**config.mk**
```make
export PLATFORM = asap7
export DESIGN_NAME = bus_timer
export DESIGN_NICKNAME = d
export VERILOG_FILES = /design/src/rtl/bus_timer_pkg.sv /design/src/rtl/bus_timer.sv
export SDC_FILE = /design/constraint.sdc
export NUM_CORES = 1
export LEC_CHECK = 0
export BUFFER_PORTS_ARGS = -buffer_cell BUFx2_ASAP7_75t_R
export CAP_MARGIN = 20
export CORE_MARGIN = 1
export CORE_UTILIZATION = 40
export CORNER = WC
export DETAILED_ROUTE_END_ITERATION = 10
export GPL_ROUTABILITY_DRIVEN = 1
export PLACE_DENSITY = 0.65
export SLEW_MARGIN = 20
export SYNTH_ARGS = -nofsm -noshare
export SYNTH_HDL_FRONTEND = slang
export SYNTH_SLANG_ARGS = --single-unit
export TNS_END_PERCENT = 20
```
**constraint.sdc**
```tcl
# times in ps, capacitances in fF
create_clock -name i_clk -period 600 [get_ports i_clk]
set_clock_uncertainty 15 [all_clocks]
set_input_delay 60 -clock i_clk [delete_from_list [all_inputs] [get_ports i_clk]]
set_output_delay 60 -clock i_clk [all_outputs]
set_load 3 [all_outputs]
```
**src/rtl/bus_timer_pkg.sv**
```systemverilog
// Shared constants for the bus-mapped interval timer: register offsets
// within the 8-byte window and bit positions inside CTRL and STATUS.
package bus_timer_pkg;

    localparam logic [2:0] TMR_CNT_LO = 3'd0;
    localparam logic [2:0] TMR_CNT_HI = 3'd1;
    localparam logic [2:0] TMR_CTRL   = 3'd2;
    localparam logic [2:0] TMR_STATUS = 3'd3;

    localparam int CTRL_EN   = 0;
    localparam int CTRL_CONT = 1;
    localparam int CTRL_IE   = 2;

    localparam int STATUS_FLAG = 0;

endpackage

```
**src/rtl/bus_timer.sv**
```systemverilog
// Interval timer responding on the 6502 bus. Every CPU bus cycle is marked
// by a phi2 falling edge; register writes, read side effects and counter
// ticks all happen on the i_clk edge that sees that fall. The 16-bit down
// counter raises FLAG on expiry and optionally drives the active-low IRQ.
module bus_timer
    import bus_timer_pkg::*;
#(
    parameter logic [15:0] BASE_ADDR   = 16'hD000,
    parameter logic [15:0] RESET_LATCH = 16'hFFFF
) (
    input  logic        i_clk,
    input  logic        i_reset_n,
    input  logic        i_phi2,
    input  logic        i_rw,
    input  logic [15:0] i_addr,
    input  logic [7:0]  i_data,
    output logic [7:0]  o_data,
    output logic        o_sel,
    output logic        o_irq_n
);

    logic        phi2_q;
    logic [15:0] cnt_q,   cnt_d;
    logic [15:0] latch_q, latch_d;
    logic        en_q,    en_d;
    logic        cont_q,  cont_d;
    logic        ie_q,    ie_d;
    logic        flag_q,  flag_d;
    logic        irq_n_q, irq_n_d;

    logic        fall;
    logic        wr;
    logic        rd;
    logic        hi_wr;
    logic        tick;
    logic [2:0]  off;
    logic [7:0]  rd_val;

    assign off   = i_addr[2:0];
    assign o_sel = (i_addr[15:3] == BASE_ADDR[15:3]);
    assign fall  = phi2_q & ~i_phi2;
    assign wr    = fall & o_sel & ~i_rw;
    assign rd    = fall & o_sel & i_rw;
    // A CNT_HI write reloads the counter and suppresses that event's tick.
    assign hi_wr = wr & (off == TMR_CNT_HI);
    assign tick  = fall & en_q & ~hi_wr;

    // Register read view; offsets 4-7 are unused and read zero.
    always_comb begin
        rd_val = 8'h00;
        case (off)
            TMR_CNT_LO: rd_val = cnt_q[7:0];
            TMR_CNT_HI: rd_val = cnt_q[15:8];
            TMR_CTRL:   rd_val = {5'b0, ie_q, cont_q, en_q};
            TMR_STATUS: rd_val = {7'b0, flag_q};
            default:    rd_val = 8'h00;
        endcase
    end

    assign o_data  = (o_sel & i_rw) ? rd_val : 8'h00;
    assign o_irq_n = irq_n_q;

    // Next state: bus writes and read side effects first, then the tick,
    // so an expiry (FLAG set, one-shot EN clear) wins over same-event
    // STATUS clears and CTRL writes. The tick itself uses the old EN/CONT.
    always_comb begin
        cnt_d   = cnt_q;
        latch_d = latch_q;
        en_d    = en_q;
        cont_d  = cont_q;
        ie_d    = ie_q;
        flag_d  = flag_q;

        if (wr) begin
            case (off)
                TMR_CNT_LO: latch_d[7:0] = i_data;
                TMR_CNT_HI: begin
                    latch_d[15:8] = i_data;
                    cnt_d         = {i_data, latch_q[7:0]};
                    flag_d        = 1'b0;
                end
                TMR_CTRL: begin
                    en_d   = i_data[CTRL_EN];
                    cont_d = i_data[CTRL_CONT];
                    ie_d   = i_data[CTRL_IE];
                end
                TMR_STATUS: if (i_data[STATUS_FLAG]) flag_d = 1'b0;
                default: ;
            endcase
        end

        if (rd && off == TMR_STATUS) flag_d = 1'b0;

        if (tick) begin
            if (cnt_q != 16'd0) begin
                cnt_d = cnt_q - 16'd1;
            end else begin
                flag_d = 1'b1;
                if (cont_q) cnt_d = latch_q;
                else        en_d  = 1'b0;
            end
        end

        irq_n_d = ~(flag_d & ie_d);
    end

    // State registers, including the phi2 edge-detect history.
    always_ff @(posedge i_clk or negedge i_reset_n) begin
        if (!i_reset_n) begin
            phi2_q  <= 1'b0;
            cnt_q   <= 16'd0;
            latch_q <= RESET_LATCH;
            en_q    <= 1'b0;
            cont_q  <= 1'b0;
            ie_q    <= 1'b0;
            flag_q  <= 1'b0;
            irq_n_q <= 1'b1;
        end else begin
            phi2_q  <= i_phi2;
            cnt_q   <= cnt_d;
            latch_q <= latch_d;
            en_q    <= en_d;
            cont_q  <= cont_d;
            ie_q    <= ie_d;
            flag_q  <= flag_d;
            irq_n_q <= irq_n_d;
        end
    end

endmodule

```
==> results of run 1 <==
## layout make-up
cell class | instances | area (µm²)
Clock buffer | 7 | 0.744
Clock inverter | 1 | 0.0875
Fill cell | 545 | 53.5
Inverter | 29 | 1.27
Multi-Input combinational cell | 212 | 23.0
Sequential cell | 38 | 14.4
Tap cell | 74 | 2.16
Tie cell | 38 | 1.66
Timing Repair Buffer | 56 | 4.10
## final timing paths
path                                   from     endpoint  slack (ps)
worst max-delay path                 cont_q    o_data[1]          80
worst min-delay path              i_reset_n     cnt_q[0]          10
worst max register to register       phi2_q     cnt_q[4]          84
worst min register to register  latch_q[10]  latch_q[10]          67
max in group asynchronous         i_reset_n   latch_q[2]         401
min in group i_clk                i_data[5]   latch_q[5]          14
## power breakdown
| part | internal (mW) | total (mW) | switching [mW] |
|---|---|---|---|
| registers | 0.0632 | 0.0807 | 0.0174 |
| logic | 0.0453 | 0.0814 | 0.0357 |
| clock network | 0.0172 | 0.0379 | 0.0206 |
## layer usage
metal | part of all wire | global-route usage | wire [µm] | vias to the layer above
M1 | - | - | - | 1206
M2 | 0.40 | 0.200 | 392 | 1912
M3 | 0.49 | 0.163 | 484 | 203
M4 | 0.097 | 0.0185 | 96 | 16
M5 | 0.014 | 0.0145 | 14 | 0
M6 | 0 | 0 | 0 | 0
M7 | 0 | 0 | 0 | -
## per-stage QoR
stage          hold slack [ps]  setup WS [ps]  instances
2_1_floorplan             2.16            114        344
3_3_place_gp              58.0            100        434
3_5_place_dp              58.4           93.2        434
4_1_cts                   10.2           79.9        455
5_1_grt                   9.66           60.9        455
6_report                  9.59           80.0        455
## cells in the mapped netlist, types with 9 or more instances
cell and instances:
DFFASRHQNx1 38, NAND2x1 34, INVx1 29, OA211x2 18, BUFx2 17, OA21x2 17, OAI21x1 15, AND3x1 12
AND2x2 11, OR2x2 10, NOR2x1 9, XNOR2x2 9
## cells by family after synthesis
group	synth area share
other	0.00106
buffers and inverters	0.0880
AOI/OAI and AO/OA	0.222
and+or+nand+nor	0.299
DFF	0.351
xor gates and xnor gates	0.0390
## worst max-delay path, stage by stage, from the launching register on
cell         delay [ps]
DFFASRHQNx1         171
AND2x2               64
AO21x1               36
OAI22x1              20
AND2x2               36
BUFx2                34
## state kept, by name (all words and copies together), names as in the netlist
| name | count |
|---|---|
| cnt_q | 16 |
| cont_q | 1 |
| en_q | 1 |
| flag_q | 1 |
| ie_q | 1 |
| latch_q | 16 |
| o_irq_n | 1 |
| phi2_q | 1 |
==> metrics.txt, run 1 <==
commonest non-fill, non-tap cell in the layout=BUFx2; Synth warnings=1; clk sinks=38; Post-Syn Instances=around 310; Finished Cell Area=roughly 47 µm²; Post-CTS Resized=0; 1st-pass router iterations=4; count of cell types in the netlist=35; DRC viols=0; per-cell routed wire length=around 2.2 µm; Final Cycle Share=0.867; Final Max Tran Viols=0; core area=around 100 µm²; Synth top area share=0.351; first-pass GRT wire length=1550 µm; post-synthesis sequential area ratio=0.351; fmax=~1.9 GHz; final WL=a little under 1000 µm; CTS tree=done; # diodes=0; slew margin rel.=0.431; IR drop worst, VDD=approximately 0.0015 V; share of layout cells above drive strength 1=0.381; Die Ht=about 12 µm; CP max FO=14; Most used DFF post-synth=DFFASRHQNx1; maximum capacitance violations=0; Starting Density=0.407; Worst Path Arrival=~450 ps; DIE WIDTH=~12 µm; Root Driver=BUFx2; PnR Total Power=between 150 and 200 µW; crit start category=flip-flop; Syn Area/Cell=approximately 0.13 µm²; leakage dissipation=~500 nW; CTS max path bufs=2; number of global-route vias before repair=about 3000; hpwl dp=732 µm; Routed Antenna Nets=0; vias post-DR=~3300; Worst Tran Pin Value=182 ps; post-synth top area cell=DFFASRHQNx1; final core occ=0.470; worst reg2reg path depth=5; commonest non-fill, non-tap cells in the layout=BUFx2, DFFASRHQNx1, TIEHIx1; drt via density=roughly 7.3; drt first-iter violations=70; Min Clock Period, post-route=between 500 and 600 ps; clock slew at reported path FFs=a little under 60 ps; #FFs+latches synth=38; Final Hold Fails=0; GPL Wtd Cong=~0.6; Site Rows=37; worst min path class=input port to async pin; full die area=about 150 µm²; dpl cell area=approximately 46 µm²; Post-synth ARST share=1.00; Setup TNS=0 ps; IO Count=38; area grow syn2layout=15.5%; critical path class=flip-flop to output pin; # hold bufs at CTS=13; CTS buffer count=5; Skew-Pair Late Insertion Delay=just over 80 ps; GRT Overall Usage=0.0811; Power Density=4220 nW/µm²; mapped cell area=a little over 40 µm²; CTS H-tree lvls=2; largest net degree at the start of global routing=21; Port Buffer Count=37; CP required=roughly 530 ps; # setup viols final=0; Critical Path End Type=output pin; top post-synthesis cells by area=DFFASRHQNx1, NAND2x1, OA211x2; Post-CTS Setup Inserts=0; gr ovfl total=0; Nets=408; status=finished clean; unrepaired setup endpoints after global routing=false
(Power assumes the default switching activity.)
==> run 2, diff against run 1 <==
Settings changed: CORE_UTILIZATION 40 to 50, PLACE_DENSITY 0.65 to 0.77.
==> metrics.txt, run 2 (same netlist as run 1, synthesis figures left out) <==
hpwl dp=694 µm (was 732 µm); worst min path class=input port to async pin (unchanged); Setup TNS=0 ps (unchanged); IO Count=38 (unchanged); drt via density=7.17 (was 7.33); Post-CTS Setup Inserts=0 (unchanged); CTS max path bufs=2 (unchanged); Post-CTS Resized=0 (unchanged); first-pass GRT wire length=1460 µm (was 1550 µm); CTS tree=done (unchanged); vias post-DR=3196 (was 3337); Skew-Pair Late Insertion Delay=83 ps (was 82 ps); critical path class=flip-flop to flip-flop (was flip-flop to output pin); core area=80.4 µm² (was 101 µm²); Largest regs=cnt_q: 16 flops, latch_q: 16 flops (unchanged); largest net degree at the start of global routing=26 (was 21); DIE WIDTH=11.1 µm (was 12.1 µm); GRT Overall Usage=0.0934 (was 0.0811); Critical Path End Type=flip-flop (was output pin); 1st-pass router iterations=4 (unchanged); CTS H-tree lvls=2 (unchanged); GPL Wtd Cong=0.605 (was 0.586); DRC viols=0 (unchanged); drt first-iter violations=149 (was 70); Worst Tran Pin Value=204 ps (was 182 ps); full die area=122 µm² (was 147 µm²); Power Density=4110 nW/µm² (was 4220 nW/µm²); crit start category=flip-flop (unchanged); area grow syn2layout=14.2% (was 15.5%); Final Hold Fails=0 (unchanged); number of global-route vias before repair=2915 (was 2993); CTS buffer count=5 (unchanged); Site Rows=33 (was 37); clock slew at reported path FFs=59 ps (was 58 ps); commonest non-fill, non-tap cells in the layout=BUFx2, DFFASRHQNx1, TIEHIx1 (unchanged); Min Clock Period, post-route=516 ps (was 520 ps); clk sinks=38 (unchanged); Die Ht=11.1 µm (was 12.1 µm); leakage dissipation=481 nW (was 487 nW); commonest non-fill, non-tap cell in the layout=BUFx2 (unchanged); Worst Path Arrival=559 ps (was 445 ps); crit path setup slack, layout=84.0 ps (was 80.0 ps); maximum capacitance violations=0 (unchanged); status=finished clean (unchanged); Routed Antenna Nets=0 (unchanged); # diodes=0 (unchanged); slew margin rel.=0.363 (was 0.431); per-cell routed wire length=2.04 µm (was 2.17 µm); pre-CTS setup slack=92.5 ps (was 93.2 ps); share of layout cells above drive strength 1=0.379 (was 0.381); CP required=643 ps (was 525 ps); Starting Density=0.511 (was 0.407); Final Max Tran Viols=0 (unchanged); IR drop worst, VDD=0.00123 V (was 0.00149 V); Root Driver=BUFx2 (unchanged); Port Buffer Count=37 (unchanged); fmax=1.94 GHz (was 1.92 GHz); gr ovfl total=0 (unchanged); Nets=407 (was 408); unrepaired setup endpoints after global routing=false (unchanged); # setup viols final=0 (unchanged); final WL=910 µm (was 988 µm); Final Cycle Share=0.860 (was 0.867); CP max FO=17 (was 14)
run 2: worst paths after layout:
check                            start          end  slack, ps  depth (start not counted)
min in group i_clk              i_phi2       phi2_q         11                          3
max reg2reg                     phi2_q     cnt_q[2]         84                          5
max                             phi2_q     cnt_q[2]         84                          5
min                          i_reset_n    cnt_q[10]          8                          2
max in group asynchronous    i_reset_n   latch_q[8]        392                          3
min reg2reg                latch_q[11]  latch_q[11]         67                          1
run 2: report_power, final:
group | leakage (nW) | switching [mW] | internal, mW
Combinational | 377 | 0.0366 | 0.0456
Sequential | 95.9 | 0.0164 | 0.0632
Clock | 8.60 | 0.0215 | 0.00883
Total | 481 | 0.0745 | 0.118
run 2: metrics by stage:
step	cell area, µm²	utilization	hold WS [ps]	instances	power [mW]
after global routing	46.9	0.584	3.39	446	0.199
after floorplan	42.7	-	2.16	344	0.153
after detailed placement	45.5	0.566	57.8	427	0.161
after CTS	46.9	0.584	8.38	446	0.192
final	46.9	0.584	7.97	446	0.193
after global placement	45.5	0.566	57.7	427	0.160
run 2: what timing repair did:
item | in CTS | in global routing
hold buffers | 11 | 0
setup endpoints to repair | 0 | 0
endpoints found under the hold margin | 26 | 0
run 2: area by class of cell:
type | count | area [µm²]
tie cells | 38 | 1.66
well taps | 66 | 1.92
clock inverters | 3 | 0.248
repair buffers | 55 | 4.02
inverters | 29 | 1.27
clock buffers | 5 | 0.365
flip-flops and latches | 38 | 14.4
multi-input cells | 212 | 23.0
fillers | 471 | 33.4
run 2: critical path, stage by stage, from the launching register on:
cell,delay (ps)
DFFASRHQNx1,109
OR2x2,57
OR4x1,81
OR4x2,117
OA211x2,86
AOI21x1,21
run 2: routing by layer:
layer / routed length [µm] / track usage / up-vias / share of wire
M1: - / - / 1204 / -
M2: 344 / 0.229 / 1739 / 0.38
M3: 439 / 0.181 / 233 / 0.48
M4: 113 / 0.0276 / 20 / 0.12
M5: 13 / 0.0184 / 0 / 0.014
M6: 0 / 0 / 0 / 0
M7: 0 / 0 / - / 0
